===== src/rtl/pc_fetch_ctrl.sv =====
`default_nettype none
// ============================================================================
//  Module      : pc_fetch_ctrl
//  Description : Next-PC and fetch-stall controller. Chooses the sequential,
//                branch or jump target for the PC register, holds the front
//                end on load-use hazards and instruction-memory wait, and
//                produces IF/ID hold/flush and ID/EX bubble controls.
//  Revision    : 1.0  initial release
// ============================================================================
module pc_fetch_ctrl #(
    parameter int          N        = 32,
    parameter logic [N-1:0] RESET_PC = '0,
    parameter int          PC_STEP  = 4,
    parameter int          CW       = 16
) (
    input  logic          clk,
    input  logic          reset,
    input  logic [N-1:0]  pc_value,
    output logic          imem_req,
    input  logic          imem_ack,
    input  logic          idex_mem_read,
    input  logic [4:0]    idex_rt,
    input  logic [4:0]    ifid_rs,
    input  logic [4:0]    ifid_rt,
    input  logic          branch_taken,
    input  logic [N-1:0]  branch_target,
    input  logic          jump,
    input  logic [N-1:0]  jump_target,
    output logic [N-1:0]  new_pc,
    output logic          pc_enable,
    output logic          ifid_enable,
    output logic          ifid_flush,
    output logic          idex_bubble,
    output logic [CW-1:0] stall_count
);

    localparam logic [N-1:0] PC_INC = N'(PC_STEP);

    typedef enum logic [1:0] {
        S_RUN       = 2'd0,
        S_LU_HOLD   = 2'd1,
        S_IMEM_WAIT = 2'd2
    } state_t;

    state_t          state_q, state_d;
    logic            pend_valid_q, pend_valid_d;
    logic [N-1:0]    pend_target_q, pend_target_d;
    logic [CW-1:0]   stall_count_q, stall_count_d;

    logic [N-1:0]    seq_pc;
    logic            redir;
    logic [N-1:0]    redir_tgt;
    logic            lu_hz;

    // Shared decode terms: sequential PC, redirect selection, load-use hazard
    always_comb begin
        seq_pc    = pc_value + PC_INC;
        redir     = branch_taken | jump;
        redir_tgt = branch_taken ? branch_target : jump_target;
        lu_hz     = idex_mem_read && (idex_rt != 5'd0) &&
                    ((idex_rt == ifid_rs) || (idex_rt == ifid_rt));
    end

    // Next-state and output decode
    always_comb begin
        new_pc        = seq_pc;
        pc_enable     = 1'b0;
        ifid_enable   = 1'b0;
        ifid_flush    = 1'b0;
        idex_bubble   = 1'b0;
        imem_req      = 1'b1;
        state_d       = state_q;
        pend_valid_d  = pend_valid_q;
        pend_target_d = pend_target_q;
        stall_count_d = stall_count_q;

        if (!reset) begin
            new_pc      = RESET_PC;
            imem_req    = 1'b0;
            ifid_flush  = 1'b1;
            idex_bubble = 1'b1;
        end else begin
            case (state_q)
                S_IMEM_WAIT: begin
                    idex_bubble = 1'b1;
                    if (imem_ack) begin
                        pc_enable   = 1'b1;
                        ifid_enable = 1'b1;
                        state_d     = S_RUN;
                        if (redir || pend_valid_q) begin
                            new_pc       = redir ? redir_tgt : pend_target_q;
                            ifid_flush   = 1'b1;
                            pend_valid_d = 1'b0;
                        end
                    end else if (redir) begin
                        // Most recent redirect seen while waiting wins
                        pend_valid_d  = 1'b1;
                        pend_target_d = redir_tgt;
                    end
                end
                // RUN and LU_HOLD share decode; the hold state masks the
                // hazard so one ID instruction gets at most one bubble.
                // The unused code 3 falls here and behaves as RUN.
                default: begin
                    state_d = S_RUN;
                    if (!imem_ack) begin
                        idex_bubble = 1'b1;
                        state_d     = S_IMEM_WAIT;
                        if (redir) begin
                            pend_valid_d  = 1'b1;
                            pend_target_d = redir_tgt;
                        end
                    end else if (redir) begin
                        new_pc      = redir_tgt;
                        pc_enable   = 1'b1;
                        ifid_enable = 1'b1;
                        ifid_flush  = 1'b1;
                    end else if (lu_hz && (state_q != S_LU_HOLD)) begin
                        idex_bubble = 1'b1;
                        state_d     = S_LU_HOLD;
                    end else begin
                        pc_enable   = 1'b1;
                        ifid_enable = 1'b1;
                    end
                end
            endcase

            if (!pc_enable && (stall_count_q != {CW{1'b1}})) begin
                stall_count_d = stall_count_q + CW'(1);
            end
        end
    end

    // State, pending redirect and stall counter registers
    always_ff @(posedge clk) begin
        if (!reset) begin
            state_q       <= S_RUN;
            pend_valid_q  <= 1'b0;
            pend_target_q <= '0;
            stall_count_q <= '0;
        end else begin
            state_q       <= state_d;
            pend_valid_q  <= pend_valid_d;
            pend_target_q <= pend_target_d;
            stall_count_q <= stall_count_d;
        end
    end

    assign stall_count = stall_count_q;

endmodule
`default_nettype wire

===== config.mk =====
export PLATFORM = asap7
export DESIGN_NAME = pc_fetch_ctrl
export DESIGN_NICKNAME = d
export VERILOG_FILES = /design/src/rtl/pc_fetch_ctrl.sv
export SDC_FILE = /design/constraint.sdc
export NUM_CORES = 1
export LEC_CHECK = 0
export ABC_CLOCK_PERIOD_IN_PS = 410
export BUFFER_PORTS_ARGS = -buffer_cell BUFx4_ASAP7_75t_R
export CELL_PAD_IN_SITES_DETAIL_PLACEMENT = 0
export CELL_PAD_IN_SITES_GLOBAL_PLACEMENT = 2
export CORE_ASPECT_RATIO = 2
export CORE_MARGIN = 1.5
export CORE_UTILIZATION = 32
export CORNER = TC
export DETAILED_ROUTE_END_ITERATION = 10
export PLACE_DENSITY_LB_ADDON = 0.1
export SYNTH_ARGS = -nofsm -noshare
export SYNTH_HDL_FRONTEND = slang
export SYNTH_SLANG_ARGS = --single-unit

===== constraint.sdc =====
# times in ps, capacitances in fF
create_clock -name clk -period 410 [get_ports clk]
set_input_delay 61.5 -clock clk [delete_from_list [all_inputs] [get_ports clk]]
set_output_delay 61.5 -clock clk [all_outputs]
set_load 5 [all_outputs]

==> out/qor.yml, run 1 <==
cp-start-kind: "primary input"
placed_area_um2: 93.3
synth_common_cells: "AND2x2 (73), AO21x1 (64), DFFHQNx1 (51), BUFx2 (47), INVx1 (47)"
drive_gt1_share_pct: 56.5
outcome: "completed"
synth_top_cell_by_area: "DFFHQNx1"
numCtsBuffers: 5
dieArea_um2: 327
clock_skew_ps: 4.36
n_fill_cell: 1235
max_stage_delay_ps: 46
grt_use_total_pct: 8.93
start_util_pct: 32.6
core_area_um2: 219
power_density_nw_per_um2: 4780
power_frac_seq_pct: 34.9
dieHeight_um: 24.1
row_count: 77
whs_ps: 37.9
crit_path_end_kind: "output port"
cp_top_family: "simple AND/OR/NAND/NOR gates"
routed_via_density: 6.83
drtIter0Drc: 147
clock-sinks: 51
syn-cell-area_um2: 71.3
cp_max_fo: 5
synth_most_common_cell: "AND2x2"
grt-ovfl-total: 0
synthDominantCellAreaShare_pct: 20.8
firstDrtPassIters: 4
cts_tree: "built"
synth_nets: 751
slew_viol_final: 0
p_int_w: 0.000307
p_comb_share_pct: 46.0
diodes: 0
nets: 929
synthFlopType: "DFFHQNx1"
p_leak_nw: 89.9
setup_viol: 0
arrival_ps: 344
p_switching_w: 0.000153
crit_path_top_delay_cell: "AND5x2"
cap_violations: 0
path_common_cell: "BUFx4"
rsz0062_at_grt: "false"
die_x_um: 13.6
io_buffers: 169
hp-class: "primary input to flop"
htreeDepth: 2
cts_buffer_depth: 2
p_sw_share_pct: 33.3
async_flop_share_pct: 0
path_clk_slew_ps: 29
clock_latency_ps: 61
ys_ff_latch: 51
place.gp.congestion: 0.556
holdBufCountCts: 0
boundaryPins: 170
syn_inst: 634
min_period_over_period_pct: 98.8
hold_violations: 0
grt_pass1_wl_um: 3640
num_vias: 6601
area_delta_synth_final_pct: 34.8
ys_seq_area_share_pct: 20.8
grt_pass1_vias: 6402
irDropWorstVdd_mv: 2.16
drtAntennaViolNets: 0
route.detailed.drc: 0
root_buffer: "BUFx4"
critical_path_required_ps: 349
synth_cell_type_count: 32
p_clk_share_pct: 19.1
layout_min_cycle_time_ps: 405
worstSetupPathType: "primary input to output port"
drt_wl_total_um: 2490
synthTopCellsByArea: "DFFHQNx1 (21%), AND2x2 (9.0%), AO21x1 (7.8%)"
cp_cell_sequence: "BUFx4 -> AND5x2 -> AND3x4 -> BUFx6f -> AND5x1 -> XOR2x2 -> OA211x2 -> AO21x1 -> BUFx4"
grt_max_degree: 33
wl_per_cell_um: 2.58
fin_area_um2: 96.2
worstPathBufferInverterCount: 3
fmax_mhz: 2470
ys_warn_count: 1
worst_slew_pin_slew_ps: 83.2
dp_hpwl_um: 1990
relSlewSlack_pct: 74.0
avgSynthCellArea_um2: 0.113
cell families (layout without fill, tap and decap cells):
logic type / count (synthesis) / in the layout / share of synthesized area [%]
simple gates: 234 / 234 / 29.9
compound gates: 213 / 213 / 32.3
buf+inv: 97 / 275 / 8.22
flops: 51 / 51 / 20.8
xor+xnor: 39 / 39 / 8.79
path summary, 6_finish.rpt:
check,from,to,slack [ps],depth (start not counted)
worst max register to register,stall_count[4],stall_count[0],83,7
worst min-delay path,jump_target[27],pend_target_q[27],38,3
worst max-delay path,pc_value[6],new_pc[20],5,9
worst min register to register,pend_target_q[27],pend_target_q[27],67,2
worst min-delay path: stages:
cell and delay, ps:
BUFx4 22, AOI21x1 15, AOI211x1 15
metrics by stage:
step | utilization, % | setup slack [ps] | total power [W] | std cells | setup TNS, ps
after CTS | 43.5 | 0.167 | 0.000459 | 957 | 0
after floorplan | - | 28.7 | 0.000301 | 634 | 0
after global placement | 42.6 | -13.6 | 0.000373 | 946 | -57.1
after global routing | 43.9 | 0.392 | 0.000474 | 966 | 0
after detailed placement | 42.6 | -12.6 | 0.000374 | 946 | -52.4
final | 43.9 | 4.95 | 0.000460 | 966 | 0
registers in the layout, summed over array words and instances, names as in the netlist:
signal and cells:
stall_count 16, pend_target_q 32, pend_valid_q 1, state_q 2
routing by layer:
metal / up-vias / global-route usage (%) / wire, um / part of all wire (%)
M3: 389 / 21.1 / 1360 / 55
M1: 2576 / - / - / -
M5: 0 / 2.48 / 104 / 4.2
M6: 0 / 0 / 0 / 0
M7: - / 0 / 0 / 0
M2: 3557 / 15.9 / 795 / 32
M4: 79 / 3.17 / 226 / 9.1
what timing repair did:
item | CTS | global route
cloned | 1 | 0
resized for setup | 12 | 6
pin swaps | 0 | 4
setup buffers | 3 | 9
endpoints found under the setup margin | 29 | 20
placed cells by master, fill, tap and decap left out, types with 19 or more instances in the layout:
master    count
AND2x2       71
AND3x1       19
AO21x1       63
BUFx3        37
BUFx4       172
DFFHQNx1     50
INVx1        46
NAND2x1      36
NOR2x1       35
OA211x2      46
OA21x2       41
OAI21x1      23
OR2x2        19
OR3x1        20
XNOR2x2      23
area by class of cell:
type | count | area, um^2 | area share (%)
Clock buffer | 7 | 0.831 | 0.864
Inverter | 47 | 2.07 | 2.15
Multi-Input combinational cell | 486 | 51.2 | 53.3
Sequential cell | 51 | 14.9 | 15.5
Tap cell | 154 | 4.49 | 4.67
Timing Repair Buffer | 221 | 22.7 | 23.6
power by group through the flow:
stage                     Combinational (W)  Sequential [W]  Clock [W]
after CTS                          0.000209        0.000161  0.0000895
after detailed placement           0.000207        0.000167          0
after floorplan                    0.000135        0.000166          0
final                              0.000212        0.000161  0.0000879
after global routing               0.000220        0.000161  0.0000931
after global placement             0.000206        0.000167          0
No activity file was read; power rests on OpenSTA's default activity.
==> run 2: changes to the inputs <==
--- a/config.mk
+++ b/config.mk
@@ -15,6 +15,7 @@
 export CORNER = TC
 export DETAILED_ROUTE_END_ITERATION = 10
 export PLACE_DENSITY_LB_ADDON = 0.1
+export REMOVE_ABC_BUFFERS = 1
 export SYNTH_ARGS = -nofsm -noshare
 export SYNTH_HDL_FRONTEND = slang
 export SYNTH_SLANG_ARGS = --single-unit
==> run 2 against run 1 <==
Net effect:
- power grew 3.9%
- count of clock-buffer cells in the layout is 1 lower
- global-route usage decreased by 0.071 points
- register-to-register slack got worse by 18 ps
- routed wire length down 3.0%
- critical path depth shrank 1
- maximum frequency rose by 1.0%
- first-iteration DRC count decreased by 45%
- setup slack improved by 4.1 ps
- combinational power about the same
- critical path type unchanged
- sequential cell count unchanged
- cell count shrank 0.21%
==> out/qor.yml, run 2 (same netlist as run 1, synthesis figures left out) <==
grt_pass1_vias: 6445  # was 6,402
clock_latency_ps: 64  # was 61 ps
boundaryPins: 170  # unchanged
multiInputGateArea_um2: 51.2  # about the same
worstSetupPathType: "primary input to output port"  # unchanged
grt_max_degree: 40  # was 33
cp-start-kind: "primary input"  # unchanged
firstDrtPassIters: 3  # was 4
critical_path_required_ps: 349  # about the same
core_area_um2: 219  # unchanged
fmax_mhz: 2490  # was 2470 MHz
grt_pass1_wl_um: 3650  # was 3640 um
grt_use_total_pct: 8.86  # was 8.93%
relSlewSlack_pct: 68.9  # was 74.0%
place.gp.congestion: 0.554  # was 0.556
clock_skew_ps: 5.35  # was 4.36 ps
diodes: 0  # unchanged
cts_buffer_depth: 2  # unchanged
outcome: "completed"  # unchanged
p_sw_share_pct: 33.2  # was 33.3%
cts_tree: "built"  # unchanged
drive_gt1_share_pct: 56.8  # was 56.5%
row_count: 77  # unchanged
r2r_end: "stall_count[0]"  # unchanged
min_to: "pend_target_q[27]"  # unchanged
dieHeight_um: 24.1  # unchanged
hp-class: "primary input to flop"  # unchanged
grt-ovfl-total: 0  # unchanged
start_util_pct: 32.6  # unchanged
setup_ws_ps: 9.04  # was 4.95 ps
die_x_um: 13.6  # unchanged
worstHoldPathCells: 3  # unchanged
post-place-ws_ps: -14.4  # was -12.6 ps
p_clk_share_pct: 22.8  # was 19.1%
r2r_cells: 7  # unchanged
arrival_ps: 339  # was 344 ps
register_area_um2: 14.9  # about the same
numCtsBuffers: 5  # unchanged
drtIter0Drc: 81  # was 147
layout_min_cycle_time_ps: 401  # was 405 ps
power_density_nw_per_um2: 4980  # was 4780 nW/um^2
wl_per_cell_um: 2.51  # was 2.58 um
r2r_start: "stall_count[4]"  # unchanged
cp_cell_sequence: "BUFx4 -> AND5x1 -> AND3x4 -> AND4x2 -> XOR2x2 -> AO222x2 -> AND2x2 -> BUFx4"  # was BUFx4 -> AND5x2 -> AND3x4 -> BUFx6f -> AND5x1 -> XOR2x2 -> OA211x2 -> AO21x1 -> BUFx4
area_delta_synth_final_pct: 34.6  # was 34.8%
drt_wl_total_um: 2420  # was 2490 um
regToRegSetupSlack_ps: 65  # was 83 ps
dp_hpwl_um: 1900  # was 1990 um
drtAntennaViolNets: 0  # unchanged
irDropWorstVdd_mv: 2.13  # was 2.16 mV
path_clk_slew_ps: 33  # was 29 ps
wl_m3_um: 1250  # was 1360 um
p_comb_share_pct: 43.7  # was 46.0%
crit_path_end_kind: "output port"  # unchanged
routed_via_density: 6.76  # was 6.83
nets: 926  # was 929
dieArea_um2: 327  # unchanged
root_buffer: "BUFx4"  # unchanged
power_frac_seq_pct: 33.5  # was 34.9%
min_from: "jump_target[27]"  # unchanged
cap_violations: 0  # unchanged
io_buffers: 169  # unchanged
p_leak_nw: 89.3  # was 89.9 nW
m3_usage_pct: 19.7  # was 21.1%
layout_commonest_cell: "BUFx4"  # unchanged
hold_violations: 0  # unchanged
regMostFlops: "pend_target_q"  # unchanged
min_period_over_period_pct: 97.8  # was 98.8%
setup_viol: 0  # unchanged
slew_viol_final: 0  # unchanged
m2_length_um: 832  # was 795 um
cp_max_fo: 7  # was 5
crit_path_top_delay_cell: "AND4x2"  # was AND5x2
p_switching_w: 0.000159  # was 0.000153 W
final_cell_mix: "BUFx4 (172), AND2x2 (71), AO21x1 (63), DFFHQNx1 (51), OA211x2 (46)"  # was BUFx4 (172), AND2x2 (71), AO21x1 (63), DFFHQNx1 (50)
use_m2_pct: 17.1  # was 15.9%
largest_register_ffs: 32  # unchanged
holdBufCountCts: 0  # unchanged
top_usage_layer: "M3"  # unchanged
max_stage_delay_ps: 52  # was 46 ps
p_int_w: 0.000319  # was 0.000307 W
htreeDepth: 2  # unchanged
route.detailed.drc: 0  # unchanged
clock-sinks: 51  # unchanged
grt_use_m4_pct: 3.09  # was 3.17%
n_fill_cell: 1235  # unchanged
wl_m4_um: 227  # was 226 um
worst_slew_pin_slew_ps: 99.5  # was 83.2 ps
whs_ps: 33.7  # was 37.9 ps
num_vias: 6516  # was 6,601
path_common_cell: "BUFx4"  # unchanged
run 2: power groups by stage:
| stage | Clock [W] | Combinational (W) | Sequential (W) |
|---|---|---|---|
| after global placement | 0 | 0.000206 | 0.000167 |
| after CTS | 0.000113 | 0.000209 | 0.000160 |
| final | 0.000109 | 0.000209 | 0.000160 |
| after global routing | 0.000116 | 0.000218 | 0.000161 |
| after floorplan | 0 | 0.000122 | 0.000166 |
| after detailed placement | 0 | 0.000206 | 0.000167 |
run 2: final cells by class:
cell class,count,area share [%]
repair buffers,218,23.1
clock inverters,2,0.258
flip-flops and latches,51,15.5
multi-input cells,486,53.3
well taps,154,4.68
clock buffers,6,0.987
inverters,47,2.19
run 2: what timing repair did:
action                     in CTS  in global routing
pin swaps                       5                  3
gates resized for setup        16                  3
setup buffers                   4                  3
cloned                          1                  0
setup endpoints to repair      31                 13
hold endpoints to repair        0                  0
run 2: critical path, delay by kind of cell:
family / cells / cell delay [ps]
xor gates and xnor gates: 1 / 32
buffers and inverters: 2 / 50
and+or+nand+nor: 4 / 152
AOI/OAI and AO/OA: 1 / 40
run 2: how the worst max path moves through the flow:
stage,start,slack (ps),to,depth (start not counted)
after floorplan,branch_taken,0.07,new_pc[13],6
after global placement,pc_value[6],-13,new_pc[20],9
after CTS,pc_value[12],2,new_pc[31],8
after global routing,pend_valid_q,-0.7,new_pc[18],7
after detailed placement,pc_value[6],-14,new_pc[20],9
final,pc_value[6],9,new_pc[23],8
run 2: metrics by stage:
stage | std cells | instance area [um^2] | setup TNS, ps | util, % | power, W
finish | 964 | 96.0 | 0 | 43.9 | 0.000478
global route | 964 | 96.0 | -0.742 | 43.9 | 0.000495
CTS | 961 | 95.7 | 0 | 43.7 | 0.000483
detailed placement | 948 | 93.3 | -85.1 | 42.6 | 0.000373
global placement | 948 | 93.3 | -69.6 | 42.6 | 0.000372
floorplan | 584 | 67.5 | 0 | - | 0.000288
run 2: routing by layer:
metal  up-vias  part of all wire, %
M7           -                    0
M6           0                    0
M5           0                  4.4
M4          67                  9.4
M3         380                   52
M2        3499                   34
M1        2570                    -
==> run 3: changes to the inputs <==
--- a/config.mk
+++ b/config.mk
@@ -14,6 +14,7 @@
 export CORE_UTILIZATION = 32
 export CORNER = TC
 export DETAILED_ROUTE_END_ITERATION = 10
+export GPL_TIMING_DRIVEN = 0
 export PLACE_DENSITY_LB_ADDON = 0.1
 export REMOVE_ABC_BUFFERS = 1
 export SYNTH_ARGS = -nofsm -noshare
==> run 3 against run 2 <==
Net effect:
- sequential power hardly changed
- routed wire length is 2.0% higher
- sequential cell count stayed put
- die area unchanged
- setup slack lost 3.9 ps
- critical path type unchanged
- largest power group unchanged
- highest routed layer unchanged
==> out/qor.yml, run 3 (same netlist as run 1, synthesis figures left out) <==
wl_m4_um: 217  # was 227 um
cp_max_fo: 7  # unchanged
power_density_nw_per_um2: 4760  # was 4980 nW/um^2
power_frac_seq_pct: 35.5  # was 33.5%
numCtsBuffers: 5  # unchanged
crit_path_end_kind: "output port"  # unchanged
regMostFlops: "pend_target_q"  # unchanged
row_count: 77  # unchanged
rsz0062_at_grt: "true"
grt-ovfl-total: 0  # unchanged
root_buffer: "BUFx4"  # unchanged
layout_commonest_cell: "BUFx4"  # unchanged
clock_skew_ps: 3.38  # was 5.35 ps
final_cell_mix: "BUFx4 (167), AND2x2 (71), AO21x1 (63), DFFHQNx1 (50), OA211x2 (46)"  # was BUFx4 (172), AND2x2 (71), AO21x1 (63), DFFHQNx1 (51), OA211x2 (46)
p_int_w: 0.000296  # was 0.000319 W
finalSetupTns_ps: 0  # unchanged
route.detailed.drc: 0  # unchanged
top_layer_used: "M5"  # unchanged
dieArea_um2: 327  # unchanged
p_comb_share_pct: 45.6  # was 43.7%
area_delta_synth_final_pct: 32.9  # was 34.6%
utilization_pct: 43.3  # was 43.9%
n_fill_cell: 1225  # was 1,235
worstSetupPathType: "primary input to output port"  # unchanged
holdBufCountCts: 0  # unchanged
die_x_um: 13.6  # unchanged
cp-start-kind: "primary input"  # unchanged
diodes: 0  # unchanged
boundaryPins: 170  # unchanged
grt_pass1_wl_um: 3580  # was 3650 um
p_clk_share_pct: 18.9  # was 22.8%
htreeDepth: 2  # unchanged
fmax_mhz: 2470  # was 2490 MHz
core_area_um2: 219  # unchanged
p_sw_share_pct: 34.4  # was 33.2%
dp_hpwl_um: 1740  # was 1900 um
nets: 905  # was 926
io_buffers: 169  # unchanged
cap_violations: 0  # unchanged
place.gp.congestion: 0.533  # was 0.554
irDropWorstVdd_mv: 1.65  # was 2.13 mV
whs_ps: 32.5  # was 33.7 ps
slew_viol_final: 0  # unchanged
routed_via_density: 6.90  # was 6.76
cts_buffer_depth: 2  # unchanged
firstDrtPassIters: 4  # was 3
outcome: "completed"  # unchanged
m2_length_um: 834  # was 832 um
p_switching_w: 0.000155  # was 0.000159 W
wl_m3_um: 1300  # was 1250 um
largest_register_ffs: 32  # unchanged
drtAntennaViolNets: 0  # unchanged
worstHoldPathCells: 3  # unchanged
clock-sinks: 51  # unchanged
layout_min_cycle_time_ps: 405  # was 401 ps
worst_slew_pin_slew_ps: 171  # was 99.5 ps
critical_path_required_ps: 349  # about the same
grt_max_degree: 76  # was 40
num_vias: 6508  # was 6,516
setup_viol: 0  # unchanged
hp-class: "primary input to flop"  # unchanged
p_leak_nw: 87.9  # was 89.3 nW
path_clk_slew_ps: 33  # about the same
min_period_over_period_pct: 98.7  # was 97.8%
arrival_ps: 343  # was 339 ps
drive_gt1_share_pct: 56.4  # was 56.8%
cts_tree: "built"  # unchanged
start_util_pct: 32.6  # unchanged
grt_pass1_vias: 6126  # was 6,445
clock_latency_ps: 62  # was 64 ps
drtIter0Drc: 110  # was 81
dieHeight_um: 24.1  # unchanged
hold_violations: 0  # unchanged
drt_wl_total_um: 2460  # was 2420 um
r2r_cells: 6  # was 7
wl_per_cell_um: 2.61  # was 2.51 um
grt_use_total_pct: 8.83  # was 8.86%
relSlewSlack_pct: 46.6  # was 68.9%
[run 3: cell types whose count changed in the layout (fill, tap and decap cells not counted), sizes merged]
cell and change:
BUF -26, AND2 +1, AO21 +1, NOR2 +1, OA21 +1, OAI22 +1
[run 3: per-layer routing]
metal  global-route usage (%)  vias to the layer above
M1                          -                     2537
M2                       16.7                     3537
M3                       19.7                      357
M4                       3.10                       77
M5                       2.89                        0
M6                          0                        0
M7                          0                        -
[run 3: final timing paths]
path	startpoint	endpoint	slack (ps)
worst min-delay path	jump_target[27]	pend_target_q[27]	32
worst max register to register	stall_count[1]	stall_count[0]	33
worst min register to register	pend_target_q[12]	pend_target_q[12]	66
worst max-delay path	pc_value[2]	new_pc[31]	5
[run 3: cell type report]
| type | instances | area (um^2) | share of cell area, % |
|---|---|---|---|
| Clock inverter | 1 | 0.102 | 0.108 |
| Clock buffer | 7 | 0.700 | 0.738 |
| Inverter | 47 | 2.26 | 2.38 |
| Multi-Input combinational cell | 491 | 52.4 | 55.2 |
| Timing Repair Buffer | 191 | 19.9 | 21.0 |
| Timing Repair inverter | 1 | 0.0875 | 0.0923 |
| Tap cell | 154 | 4.49 | 4.74 |
| Sequential cell | 51 | 14.9 | 15.7 |
[run 3: per-stage QoR]
| step | worst slack (ps) | area [um^2] | power, W | instances |
|---|---|---|---|---|
| final | 5.16 | 94.8 | 0.000451 | 943 |
| after global routing | -1.10 | 94.8 | 0.000466 | 943 |
| after detailed placement | -137 | 89.6 | 0.000364 | 908 |
| after global placement | -159 | 89.3 | 0.000362 | 907 |
| after CTS | 0.0437 | 93.3 | 0.000451 | 936 |
| after floorplan | 0.0744 | 67.5 | 0.000288 | 584 |
[run 3: what timing repair did]
item	4_1_cts	5_1_grt
setup endpoints to repair	52	16
resized for setup	31	20
endpoints found under the hold margin	0	0
cloned	5	1
setup buffers	15	6
pin swaps	11	8
[run 3: worst max-delay path: stages]
cell,delay [ps]
BUFx4,24
AND5x2,43
AND3x4,36
AND4x2,52
AND3x1,30
XOR2x2,29
AO221x1,31
BUFx4,32
[run 3: power groups by stage]
| stage | registers [W] | logic (W) | clock network (W) |
|---|---|---|---|
| 2_1_floorplan | 0.000166 | 0.000122 | 0 |
| 3_3_place_gp | 0.000167 | 0.000196 | 0 |
| 3_5_place_dp | 0.000167 | 0.000197 | 0 |
| 4_1_cts | 0.000160 | 0.000204 | 0.0000864 |
| 5_1_grt | 0.000161 | 0.000215 | 0.0000903 |
| 6_report | 0.000160 | 0.000206 | 0.0000852 |
